[config.mk]
export PLATFORM = ihp-sg13g2
export DESIGN_NAME = bcd_scan_display
export DESIGN_NICKNAME = d
export VERILOG_FILES = /design/src/rtl/bcd_scan_display.sv
export SDC_FILE = /design/constraint.sdc
export NUM_CORES = 1
export LEC_CHECK = 0
export ABC_AREA = 1
export BUFFER_PORTS_ARGS = -buffer_cell sg13g2_buf_2
export CORE_MARGIN = 18
export CORE_UTILIZATION = 53
export DETAILED_ROUTE_END_ITERATION = 6
export PLACE_DENSITY_LB_ADDON = 0.15
export SYNTH_ARGS = -nofsm -noshare
export SYNTH_HDL_FRONTEND = slang
export SYNTH_SLANG_ARGS = --single-unit
[constraint.sdc]
create_clock -name clk -period 1.8 [get_ports clk]
set_input_delay 0.09 -clock clk [delete_from_list [all_inputs] [get_ports clk]]
set_output_delay 0.09 -clock clk [all_outputs]
set_load 0.005 [all_outputs]
[src/rtl/bcd_scan_display.sv]
// Four-digit multiplexed seven-segment driver with a shadowed BCD word that is swapped in only at scan-frame boundaries.
// Optional leading-zero blanking is enabled by defining LZ_BLANK_EN.
module bcd_scan_display #(
  parameter int unsigned SCAN_DIV = 50000
) (
  input  logic        clk,
  input  logic        rst,
  input  logic [15:0] bcd_in,
  input  logic        load,
  output logic [6:0]  seg,
  output logic [3:0]  an,
  output logic        pending,
  output logic        bcd_err
);

  localparam int unsigned PW = (SCAN_DIV > 2) ? $clog2(SCAN_DIV) : 1;
  localparam logic [PW-1:0] PRESC_MAX = PW'(SCAN_DIV - 1);

  logic [PW-1:0] presc_r;
  logic [1:0]    idx_r;
  logic [15:0]   disp_r;
  logic [15:0]   shadow_r;

  logic          tick_s;
  logic          boundary_s;
  logic [1:0]    idx_next_s;
  logic [15:0]   disp_next_s;
  logic          pending_next_s;
  logic [3:0]    digit_s;
  logic [3:0]    blank_s;
  logic [6:0]    seg_next_s;
  logic [3:0]    an_next_s;

  function automatic logic [6:0] decode_seg(input logic [3:0] d);
    logic [6:0] s;
    case (d)
      4'd0:    s = 7'b1000000;
      4'd1:    s = 7'b1111001;
      4'd2:    s = 7'b0100100;
      4'd3:    s = 7'b0110000;
      4'd4:    s = 7'b0011001;
      4'd5:    s = 7'b0010010;
      4'd6:    s = 7'b0000010;
      4'd7:    s = 7'b1111000;
      4'd8:    s = 7'b0000000;
      4'd9:    s = 7'b0010000;
      default: s = 7'b0111111;
    endcase
    return s;
  endfunction

  function automatic logic word_has_err(input logic [15:0] w);
    return (w[15:12] > 4'd9) || (w[11:8] > 4'd9) || (w[7:4] > 4'd9) || (w[3:0] > 4'd9);
  endfunction

  assign tick_s     = (presc_r == PRESC_MAX);
  assign boundary_s = tick_s && (idx_r == 2'd3);
  assign idx_next_s = idx_r + 2'd1;

  // Display/pending update: a load landing on the boundary bypasses the shadow.
  always_comb begin
    disp_next_s    = disp_r;
    pending_next_s = pending;
    if (boundary_s && load) begin
      disp_next_s    = bcd_in;
      pending_next_s = 1'b0;
    end else if (boundary_s && pending) begin
      disp_next_s    = shadow_r;
      pending_next_s = 1'b0;
    end else if (load) begin
      pending_next_s = 1'b1;
    end else begin
      pending_next_s = pending;
    end
  end

  // Leading-zero blank mask computed from the post-swap word.
  always_comb begin
    blank_s = 4'b0000;
`ifdef LZ_BLANK_EN
    blank_s[3] = (disp_next_s[15:12] == 4'd0);
    blank_s[2] = blank_s[3] && (disp_next_s[11:8] == 4'd0);
    blank_s[1] = blank_s[2] && (disp_next_s[7:4] == 4'd0);
`else
    blank_s = 4'b0000;
`endif
  end

  // Segment and anode values for the digit selected on the next tick.
  always_comb begin
    digit_s   = 4'd0;
    an_next_s = 4'b1111;
    case (idx_next_s)
      2'd0:    begin digit_s = disp_next_s[3:0];   an_next_s = 4'b1110; end
      2'd1:    begin digit_s = disp_next_s[7:4];   an_next_s = 4'b1101; end
      2'd2:    begin digit_s = disp_next_s[11:8];  an_next_s = 4'b1011; end
      2'd3:    begin digit_s = disp_next_s[15:12]; an_next_s = 4'b0111; end
      default: begin digit_s = 4'd0;               an_next_s = 4'b1111; end
    endcase
    if (blank_s[idx_next_s]) begin
      seg_next_s = 7'h7F;
      an_next_s  = 4'hF;
    end else begin
      seg_next_s = decode_seg(digit_s);
    end
  end

  // Scan state, shadow/display words and registered outputs.
  always_ff @(posedge clk or negedge rst) begin
    if (!rst) begin
      presc_r  <= '0;
      idx_r    <= 2'd3;
      disp_r   <= 16'h0000;
      shadow_r <= 16'h0000;
      pending  <= 1'b0;
      bcd_err  <= 1'b0;
      seg      <= 7'h7F;
      an       <= 4'hF;
    end else begin
      presc_r <= tick_s ? '0 : presc_r + PW'(1);
      if (tick_s) begin
        idx_r <= idx_next_s;
        seg   <= seg_next_s;
        an    <= an_next_s;
      end
      if (load) begin
        shadow_r <= bcd_in;
      end
      disp_r  <= disp_next_s;
      pending <= pending_next_s;
      bcd_err <= word_has_err(disp_next_s);
    end
  end

endmodule

==> results of run 1 <==
==> final cells by class <==
class | instances | share of cell area (%)
flip-flops and latches | 63 | 43.6
repair buffers | 112 | 15.5
clock inverters | 1 | 0.0766
clock buffers | 17 | 5.51
inverters | 58 | 4.72
multi-input cells | 243 | 30.6
==> cell families (layout without fill, tap and decap cells) <==
kind of cell,Yosys count,in the layout
xor+xnor,9,9
flops,63,63
compound gates,44,44
buf+inv,68,188
simple gates,190,190
==> layer usage <==
metal	wire length [um]	global-route usage, %	vias to the layer above	part of all wire, %
Metal1	-	-	1482	-
Metal2	5660	20.2	1215	54
Metal3	4500	12.4	69	43
Metal4	301	0	0	2.9
Metal5	0	0	-	0
==> state kept, by name (all words and copies together) (netlist names) <==
register,flops
bcd_err,1
disp_r,16
presc_r,16
an,4
shadow_r,16
idx_r,2
pending,1
seg,7
==> stage by stage <==
step	utilization [%]	std cells	TNS, ns	area (um2)
after floorplan	-	374	0	5620
after global placement	58.8	444	0	6170
after detailed placement	58.8	444	-0.106	6170
after CTS	65.5	481	0	6870
after global routing	67.8	494	-1.12	7110
final	67.8	494	-0.0979	7110
==> worst paths after layout <==
| kind | slack (ns) | startpoint | cells after the start | to |
|---|---|---|---|---|
| min | 0.01 | rst | 1 | presc_r[10]$_DFF_PN0_ |
| min in group clk | 0.09 | load | 3 | shadow_r[0]$_DFFE_PN0P_ |
| max | -0.03 | presc_r[11]$_DFF_PN0_ | 18 | seg[3]$_DFFE_PN1P_ |
| min reg2reg | 0.27 | presc_r[0]$_DFF_PN0_ | 1 | presc_r[0]$_DFF_PN0_ |
| max in group asynchronous | 1.24 | rst | 3 | shadow_r[2]$_DFFE_PN0P_ |
| max reg2reg | -0.03 | presc_r[11]$_DFF_PN0_ | 18 | seg[3]$_DFFE_PN1P_ |
==> power by group <==
part | switching (mW) | total [mW] | internal, mW
combinational | 0.0453 | 0.0879 | 0.0425
clock | 0.381 | 1.05 | 0.670
sequential | 0.0100 | 1.85 | 1.84
==> placed cells by master (no fill, tap or decap) <==
cell type and instances:
buf_2 39, nand4_1 3, buf_8 20, nor2b_1 5, nor3_1 6, dlygate4sd3_1 16
o21ai_1 23, nand2_2 16, inv_1 54, nor2b_2 3, a21oi_1 17, nor2_2 10
nor2_1 24, nor4_1 3, a21oi_2 4, nor3_2 2, xor2_1 3, nand2_1 75
dfrbpq_2 6, buf_4 2, inv_4 3, buf_1 52, dfrbpq_1 57, inv_2 2
nand2b_1 4, nand3_1 36, and2_1 3, xnor2_1 6
==> critical path, cell delays in order (launching register included) <==
cell and delay [ns]:
dfrbpq_2 0.20, nor2_2 0.08, nand2_2 0.07, nor2_2 0.07, nand3_1 0.13, nor2b_2 0.11
nand2_2 0.11, buf_8 0.11, nand2_1 0.03, nand3_1 0.12, nand3_1 0.08, nand2_1 0.07
nor2_2 0.08, buf_2 0.11, inv_4 0.03, nor2_2 0.05, nand3_1 0.13, nand3_1 0.08
nand2_1 0.05
==> repair_timing <==
action / in CTS / in global routing
setup buffers: 3 / 13
endpoints found under the hold margin: 17 / 0
resized for setup: 4 / 40
endpoints found under the setup margin: 7 / 9
pin swaps: 2 / 13
hold buffers: 16 / 0
==> summary.txt, run 1 <==
Synthesis
  • Mux contribution to synthesized area: 0%
  • Mapped Cells: about 370
  • Yosys top cell area share: about 55%
  • Most numerous cell in the Yosys netlist: nand2_1
  • Synth Warn #: 1
  • Most used DFF post-synth: dfrbpq_1
  • Post-synthesis net count: 393
  • Mapped cell area: approximately 0.0056 mm2
  • Synth top cells by count: nand2_1, dfrbpq_1, inv_1, nand3_1, nor2_1
  • Area leader, netlist: dfrbpq_1
  • Main combinational cell family by area after synthesis: simple AND/OR/NAND/NOR gates
  • Post-synthesis xor/xnor area fraction: roughly 2.3%
  • Area share of and/or/nand/nor cells after synthesis: between 20% and 30%
  • Post-synthesis compound-gate area fraction: under 10%
  • FF+latch count, synth: 63
  • Syn Area/Cell: 15.0 um2
  • Register area share after synthesis: 54.9%
  • Dominant cells by area after synthesis: dfrbpq_1, nand2_1, nand3_1
  • Synth cell types: 24

GRT
  • Total grt overflow: 0
  • GRT Total Usage: 7.90%
  • Largest net degree at the start of global routing: 17
  • Initial antenna violation count: 0
  • Number of global-route vias before repair: ~2800
  • First-pass GRT wire length: about 17000 um

STA
  • Headroom to the max-slew limit: 87.6%
  • Worst Clk Skew: between 0.004 and 0.005 ns
  • Final min period: 1.83 ns
  • Final hold slack: 0.0143 ns
  • FMAX: 0.546 GHz
  • Finish-stage setup viols: 6
  • Final worst setup slack: -0.0299 ns
  • Fin. Hold Viols: 0
  • Max-fanout violation count: 1
  • Worst-Margin Slew: between 0.3 and 0.4 ns
  • Fin. max-slew vios: 0
  • RSZ-0062 raised after global routing: true
  • Final period util: 102%

Place
  • Gp weighted congestion: between 0.4 and 0.5
  • DP HPWL: 7880 um
  • Post-place setup slack: -0.0259 ns
  • Port Buffers: 31

Die
  • IO Count: 32
  • Core Footprint: approximately 0.010 mm2
  • Die X: between 100 and 150 um
  • Die Height: 139 um
  • # Taps: 0
  • Total die area: slightly below 0.02 mm2
  • Rows: 27
  • Initial Utilization: 53.6%

Min path
  • HP Class: input port to async pin

Drt
  • Total wire length after detailed routing: ~10000 um
  • DRC viols: 0
  • DR iter-0 viols: ~210
  • DRT Pass-1 Iters: 4
  • Wire per inst: 21.2 um
  • Final ANT Viol Nets: 0
  • Via count: roughly 2800
  • Drt via density: 5.60

Layout
  • Final net count: around 500
  • Fill count: ~510
  • Share of cells above drive strength 1: a little over a fifth
  • Ant. Diodes: 0
  • Area grow syn2layout: 26.5%
  • Area used by multi-input combinational logic: about 0.0022 mm2
  • FF+latch area: between 0.003 and 0.004 mm2

CTS
  • Clock Pin Slew Worst Setup and Hold Paths: 0.03 ns
  • Buffer type at the clock tree root: buf_4
  • CTS tree: done
  • Sink Count: 63
  • Clock latency on the worst-skew pair: 0.33 ns
  • H-Tree Depth: 4
  • TritonCTS buffer count: 17
  • Clk buf depth: 2

Outcome
  • Status: finished with violations
  • Failing checks: max-fanout violations, negative setup slack

Critical path
  • Critical Path AT: roughly 2 ns
  • Critical Path Sink Type: flop
  • Critical path peak fanout: 8
  • Worst Setup Start Kind: flop
  • Critical path class: flop to flop
  • Required @ worst endpoint: 2.02 ns

Flow run
  • Max_cap viols: 0

Pwr
  • Leakage: about 260 nW
  • Worst VDD drop: ~4700 uV
  • PwrDens: approximately 420 mW/mm2
  • Final Power: 2.99 mW
No activity file was read; power rests on OpenSTA's default activity.
==> inputs of run 2 (changes only) <==
- CORE_MARGIN: 18 -> default
- CORE_UTILIZATION: 53 -> 60
- clock period: 1.8 -> 2.3 ns (I/O delays scaled with it)
==> summary.txt, run 2 (synthesis results as in run 1) <==
Layout
  • Share of cells above drive strength 1: around 14%
  • Final net count: 480
  • Most frequent cells in the layout: nand2_1, dfrbpq_1, inv_1, nand3_1, buf_2
  • Commonest non-fill, non-tap cell in the layout: nand2_1
  • Ant. Diodes: 0
  • Design Area, Final: 0.00670 mm2
  • Area grow syn2layout: 19.2%
  • Fin util: about three quarters
  • Top Registers: disp_r: 16 flops, presc_r: 16 flops, shadow_r: 16 flops
  • Non-Filler Instances: 460

Die
  • IO Count: 32
  • Initial Utilization: 61.6%
  • Die X: 132 um
  • Rows: 25
  • Core Footprint: about 0.009 mm2
  • Die Height: 132 um
  • # Taps: 0
  • Total die area: roughly 0.017 mm2

STA
  • Final period util: 85.9%
  • Sum of negative setup slack: 0 ns
  • FMAX: approximately 0.51 GHz
  • Final min period: just under 2 ns
  • Worst-Margin Slew: roughly 0.5 ns
  • Final worst setup slack: approximately 0.32 ns
  • RSZ-0062 raised after global routing: false
  • Fin. max-slew vios: 0
  • Max-fanout violation count: 1
  • Finish-stage setup viols: 0
  • Fin. Hold Viols: 0
  • Worst Clk Skew: 0.00498 ns
  • Headroom to the max-slew limit: 79.9%
  • Final hold slack: ~0.023 ns

Place
  • Placed cell areas: between 0.005 and 0.006 mm2
  • DP HPWL: 7340 um
  • Gp weighted congestion: 0.471
  • Port Buffers: 31
  • Post-place setup slack: roughly 0.24 ns
  • Placed insts: around 420

Min path
  • HP Class: input port to flop
  • Hold endpoint: pending$_DFFE_PN0P_
  • Worst Hold Launch: load
  • Hold Path Stages: 3

GRT
  • First-pass GRT wire length: 16000 um
  • Largest net degree at the start of global routing: 17
  • Initial antenna violation count: 0
  • GRT Total Usage: under 10%
  • Total grt overflow: 0
  • Number of global-route vias before repair: around 2700

CTS
  • CTS tree: done
  • Clk buf depth: 2
  • Clock latency on the worst-skew pair: 0.33 ns
  • Sink Count: between 60 and 70
  • H-Tree Depth: 4
  • Buffer type at the clock tree root: buf_4
  • TritonCTS buffer count: 17
  • Clock Pin Slew Worst Setup and Hold Paths: ~0.03 ns

Outcome
  • Status: finished with violations
  • Failing checks: max-fanout violations

Pwr
  • PwrDens: approximately 350 mW/mm2
  • Final Power: between 2 and 2.5 mW
  • Leakage: between 150 and 200 nW
  • Worst VDD drop: roughly 4000 uV

Drt
  • Final ANT Viol Nets: 0
  • DR iter-0 viols: about 150
  • DRC viols: 0
  • Via count: 2600
  • DRT Pass-1 Iters: 4
  • Wire per inst: between 20 and 25 um
  • Total wire length after detailed routing: a little under 10000 um
  • Drt via density: ~5.7

Critical path
  • Worst path cell trace: nand2_2, nor2_1, nand2_1, nor2b_2, nand3_1, nor2b_1, nand2_1, nor2_1, inv_1, nor3_1, nand2_1, nor2b_1, nand2_1, o21ai_1, a21oi_1
  • Worst Setup Start Kind: flop
  • Critical path class: flop to flop
  • Cell mode on critical path: nand2_1
  • Reg2Reg Launch Point: presc_r[0]$_DFF_PN0_
  • RR Endpoint: presc_r[15]$_DFF_PN0_
  • Crit-path max cell delay: roughly 0.21 ns
  • Crit path max-delay cell type: dfrbpq_1
  • Critical Path Sink Type: flop
  • Reg2reg setup slack: between 0.3 and 0.4 ns
  • Buf/Inv on CP: 1
  • Critical path peak fanout: 4
  • Critical Path AT: between 2 and 2.5 ns
  • Worst r2r path cells: 15
  • Required @ worst endpoint: 2.51 ns
  • Worst path top cell family by delay: simple AND/OR/NAND/NOR gates

Flow run
  • Max_cap viols: 0
[run 2: changes by cell type in the layout (fill, tap and decap cells not counted), moves of 4 or more]
cell      delta
a21oi_1      +4
a21oi_2      -4
buf_1       -24
buf_2        -8
buf_8        -4
dfrbpq_1     +6
dfrbpq_2     -6
nand2_1     +11
nand2_2     -11
nor2_1       +4
nor2_2       -4
[run 2: report_power, final]
part	internal, mW	total [mW]	switching (mW)
Combinational	0.0357	0.0717	0.0359
Clock	0.524	0.820	0.296
Sequential	1.44	1.44	0.00754
[run 2: worst reg2reg max path, stage delays in order (launching register included)]
cell,delay [ns]
dfrbpq_1,0.21
nand2_2,0.09
nor2_1,0.09
nand2_1,0.13
nor2b_2,0.12
nand3_1,0.15
nor2b_1,0.11
nand2_1,0.08
nor2_1,0.14
inv_1,0.07
nor3_1,0.16
nand2_1,0.12
nor2b_1,0.11
nand2_1,0.11
o21ai_1,0.11
a21oi_1,0.05
[run 2: how the worst max path moves through the flow]
| stage | from | endpoint | slack [ns] | cells past startpoint |
|---|---|---|---|---|
| 6_report | presc_r[0]$_DFF_PN0_ | presc_r[15]$_DFF_PN0_ | 0.32 | 15 |
| 5_1_grt | presc_r[0]$_DFF_PN0_ | presc_r[15]$_DFF_PN0_ | 0.11 | 15 |
| 4_1_cts | presc_r[0]$_DFF_PN0_ | seg[6]$_DFFE_PN1P_ | 0.21 | 16 |
| 3_5_place_dp | presc_r[0]$_DFF_PN0_ | seg[6]$_DFFE_PN1P_ | 0.24 | 16 |
| 3_3_place_gp | presc_r[0]$_DFF_PN0_ | seg[6]$_DFFE_PN1P_ | 0.27 | 16 |
| 2_1_floorplan | presc_r[0]$_DFF_PN0_ | seg[5]$_DFFE_PN1P_ | 0.62 | 16 |
[run 2: per-layer routing]
metal | vias to the layer above | global-route usage (%) | wire length [um]
Metal5 | - | 0 | 7
Metal4 | 2 | 0 | 363
Metal3 | 45 | 13.2 | 4330
Metal2 | 1155 | 20.6 | 4970
Metal1 | 1398 | - | -
[run 2: layout make-up]
class                           instances  area (um2)
Sequential cell                        63        3090
Fill cell                             421        2420
Multi-Input combinational cell        243        2100
Timing Repair Buffer                   78         795
Clock buffer                           17         392
Inverter                               58         323
Clock inverter                          1        5.44
[run 2: repair_timing]
item / 4_1_cts / 5_1_grt
setup buffers: 0 / 2
hold buffers: 18 / 1
resized for setup: 0 / 0
endpoints found under the hold margin: 17 / 2
setup endpoints to repair: 0 / 4
==> inputs of run 3 (changes only) <==
- ABC_AREA: 1 -> 0
==> summary.txt, run 3 <==
Critical path
  • Reg2reg setup slack: approximately 0.23 ns
  • Crit path max-delay cell type: dfrbpq_1
  • Critical path class: flop to flop
  • RR Endpoint: seg[4]$_DFFE_PN1P_
  • Crit-path max cell delay: ~0.24 ns
  • Buf/Inv on CP: 4
  • Worst r2r path cells: 13
  • Required @ worst endpoint: 2.51 ns
  • Worst Setup Start Kind: flop
  • Critical Path Sink Type: flop
  • Worst path cell trace: nand4_1, nor3_1, and3_1, buf_2, buf_1, nor2_1, nor4_1, nor4_2, buf_2, buf_1, nand2_1, a21oi_1, mux2_1
  • Critical Path AT: 2.28 ns
  • Critical path peak fanout: 8
  • Reg2Reg Launch Point: presc_r[0]$_DFF_PN0_
  • Worst path top cell family by delay: simple AND/OR/NAND/NOR gates

Layout
  • Share of cells above drive strength 1: between 10% and 20%
  • Commonest non-fill, non-tap cell in the layout: dfrbpq_1
  • Area grow syn2layout: 16.3%
  • Top Registers: disp_r: 16 flops, presc_r: 16 flops, shadow_r: 16 flops
  • Fill count: between 400 and 500
  • Final net count: 466
  • Most frequent cells in the layout: dfrbpq_1, buf_1, buf_2, nor2_1, nor3_1
  • Ant. Diodes: 0
  • Fin util: roughly 73%
  • Design Area, Final: 0.00726 mm2

Drt
  • DRT Pass-1 Iters: 5
  • DR iter-0 viols: ~330
  • Wire length on Metal4: ~580 um
  • WL Metal2: ~6000 um
  • Drt via density: 6.56
  • DRC viols: 0
  • Total wire length after detailed routing: ~11000 um
  • Via count: 2925
  • Metal3 wire len: about 4800 um
  • Wire per inst: 25.5 um
  • Final ANT Viol Nets: 0

Die
  • Die X: approximately 140 um
  • # Taps: 0
  • Total die area: roughly 0.019 mm2
  • IO Count: 32
  • Die Height: 137 um
  • Rows: 26
  • Core Footprint: between 0.01 and 0.015 mm2
  • Initial Utilization: 62.4%

Synthesis
  • Mapped cell area: roughly 0.0062 mm2
  • Dominant cells by area after synthesis: dfrbpq_1, mux2_1, buf_8
  • Area leader, netlist: dfrbpq_1
  • Most numerous cell in the Yosys netlist: dfrbpq_1
  • Synth cell types: 34
  • Mapped Cells: 353
  • Yosys top cell area share: around 49%
  • Most used DFF post-synth: dfrbpq_1
  • Register area share after synthesis: 49.4%
  • Synth Warn #: 1
  • Syn Area/Cell: between 15 and 20 um2
  • FF+latch count, synth: between 60 and 70
  • Post-synthesis net count: roughly 370
  • Synth top cells by count: dfrbpq_1, nor2_1, nor3_1, a21oi_1

Min path
  • HP Class: input port to flop
  • Hold endpoint: pending$_DFFE_PN0P_
  • Worst Hold Launch: load
  • Hold Path Stages: 4

Place
  • DP HPWL: about 8500 um
  • Port Buffers: 31
  • Placed cell areas: about 0.0065 mm2
  • Post-place setup slack: between 0.1 and 0.15 ns
  • Gp weighted congestion: slightly below 0.5

STA
  • Sum of negative setup slack: 0 ns
  • Fin. Hold Viols: 0
  • Headroom to the max-slew limit: roughly 85%
  • Fin. max-slew vios: 0
  • Worst-Margin Slew: ~0.37 ns
  • FMAX: 0.482 GHz
  • Final period util: 90.2%
  • Finish-stage setup viols: 0
  • Worst Clk Skew: approximately 0.0052 ns
  • Max-fanout violation count: 1
  • Final min period: 2.07 ns
  • RSZ-0062 raised after global routing: false
  • Final worst setup slack: 0.226 ns

Flow run
  • Max_cap viols: 0

CTS
  • H-Tree Depth: 4
  • Clk buf depth: 2
  • TritonCTS buffer count: 17
  • Sink Count: 63
  • Clock Pin Slew Worst Setup and Hold Paths: 0.03 ns
  • Buffer type at the clock tree root: buf_4
  • CTS tree: done
  • Clock latency on the worst-skew pair: 0.33 ns

Outcome
  • Failing checks: max-fanout violations
  • Status: finished with violations

GRT
  • Largest net degree at the start of global routing: 17
  • Total grt overflow: 0
  • Initial antenna violation count: 0
  • Number of global-route vias before repair: approximately 2900
  • GRT Total Usage: a little under 9%
  • First-pass GRT wire length: 18700 um

Pwr
  • PwrDens: between 300 and 400 mW/mm2
  • Leakage: 219 nW
  • Final Power: 2.51 mW
  • Worst VDD drop: approximately 2800 uV
==> run 3: changes by cell type in the layout (fill, tap and decap cells not counted), sizes merged, moves of 4 or more <==
cell,before,now
a21o,0,4
buf,76,95
inv,59,18
mux2,0,20
nand2,91,18
nand3,36,5
nand4,3,20
nor2b,8,15
nor3,8,27
nor4,3,17
o21ai,23,13
or2,0,19
xor2,3,9
==> run 3: layer usage <==
| metal | GRT usage, % | part of all wire, % | vias up |
|---|---|---|---|
| Metal1 | - | - | 1474 |
| Metal2 | 22.5 | 52 | 1332 |
| Metal3 | 13.1 | 42 | 115 |
| Metal4 | 0.343 | 5.1 | 4 |
| Metal5 | 0 | 0.43 | - |
==> run 3: final cells by class <==
cell class,instances,area [um2],area share (%)
Multi-Input combinational cell,253,2730,37.5
Clock buffer,17,392,5.40
Inverter,17,92.5,1.27
Clock inverter,1,5.44,0.0750
Sequential cell,63,3090,42.5
Timing Repair Buffer,95,960,13.2
==> run 3: worst reg2reg max path: cells and delay by family (launching register included) <==
family,cells,stage delay [ns]
and+or+nand+nor,7,1.04
buffers and inverters,4,0.47
DFF,1,0.24
muxes,1,0.12
AOI/OAI and AO/OA,1,0.07
==> run 3: worst max-delay path by stage <==
stage                     startpoint                 end  slack [ns]  cells past startpoint
6_report        presc_r[0]$_DFF_PN0_  seg[4]$_DFFE_PN1P_        0.23                     13
5_1_grt         presc_r[0]$_DFF_PN0_  seg[0]$_DFFE_PN1P_        0.05                     11
4_1_cts        presc_r[13]$_DFF_PN0_  seg[0]$_DFFE_PN1P_        0.12                     10
3_5_place_dp   presc_r[13]$_DFF_PN0_  seg[0]$_DFFE_PN1P_        0.14                     10
3_3_place_gp   presc_r[13]$_DFF_PN0_  seg[0]$_DFFE_PN1P_        0.20                     10
2_1_floorplan  presc_r[13]$_DFF_PN0_  seg[5]$_DFFE_PN1P_        0.51                     10
==> run 3: metrics by stage <==
| step | std cells | hold slack [ns] |
|---|---|---|
| floorplan | 353 | 0.212 |
| global placement | 404 | 0.272 |
| detailed placement | 404 | 0.278 |
| CTS | 438 | 0.00451 |
| global route | 446 | 0.166 |
| finish | 446 | 0.167 |
==> run 3: timing repair <==
action / CTS / global route
hold buffers: 16 / 1
gates resized for setup: 0 / 1
setup buffers: 0 / 7
hold endpoints to repair: 17 / 1
endpoints found under the setup margin: 0 / 7
==> run 3: report_power, final <==
part | switching [mW] | internal, mW
logic | 0.0768 | 0.0768
registers | 0.0159 | 1.51
clock network | 0.303 | 0.524
==> run 3: cell families after synthesis <==
family	after synthesis	share of synthesized area (%)
buffers and inverters	37	7.12
muxes	22	7.03
and+or+nand+nor	172	26.1
DFF	63	49.4
xor gates and xnor gates	17	3.95
AOI/OAI and AO/OA	42	6.36
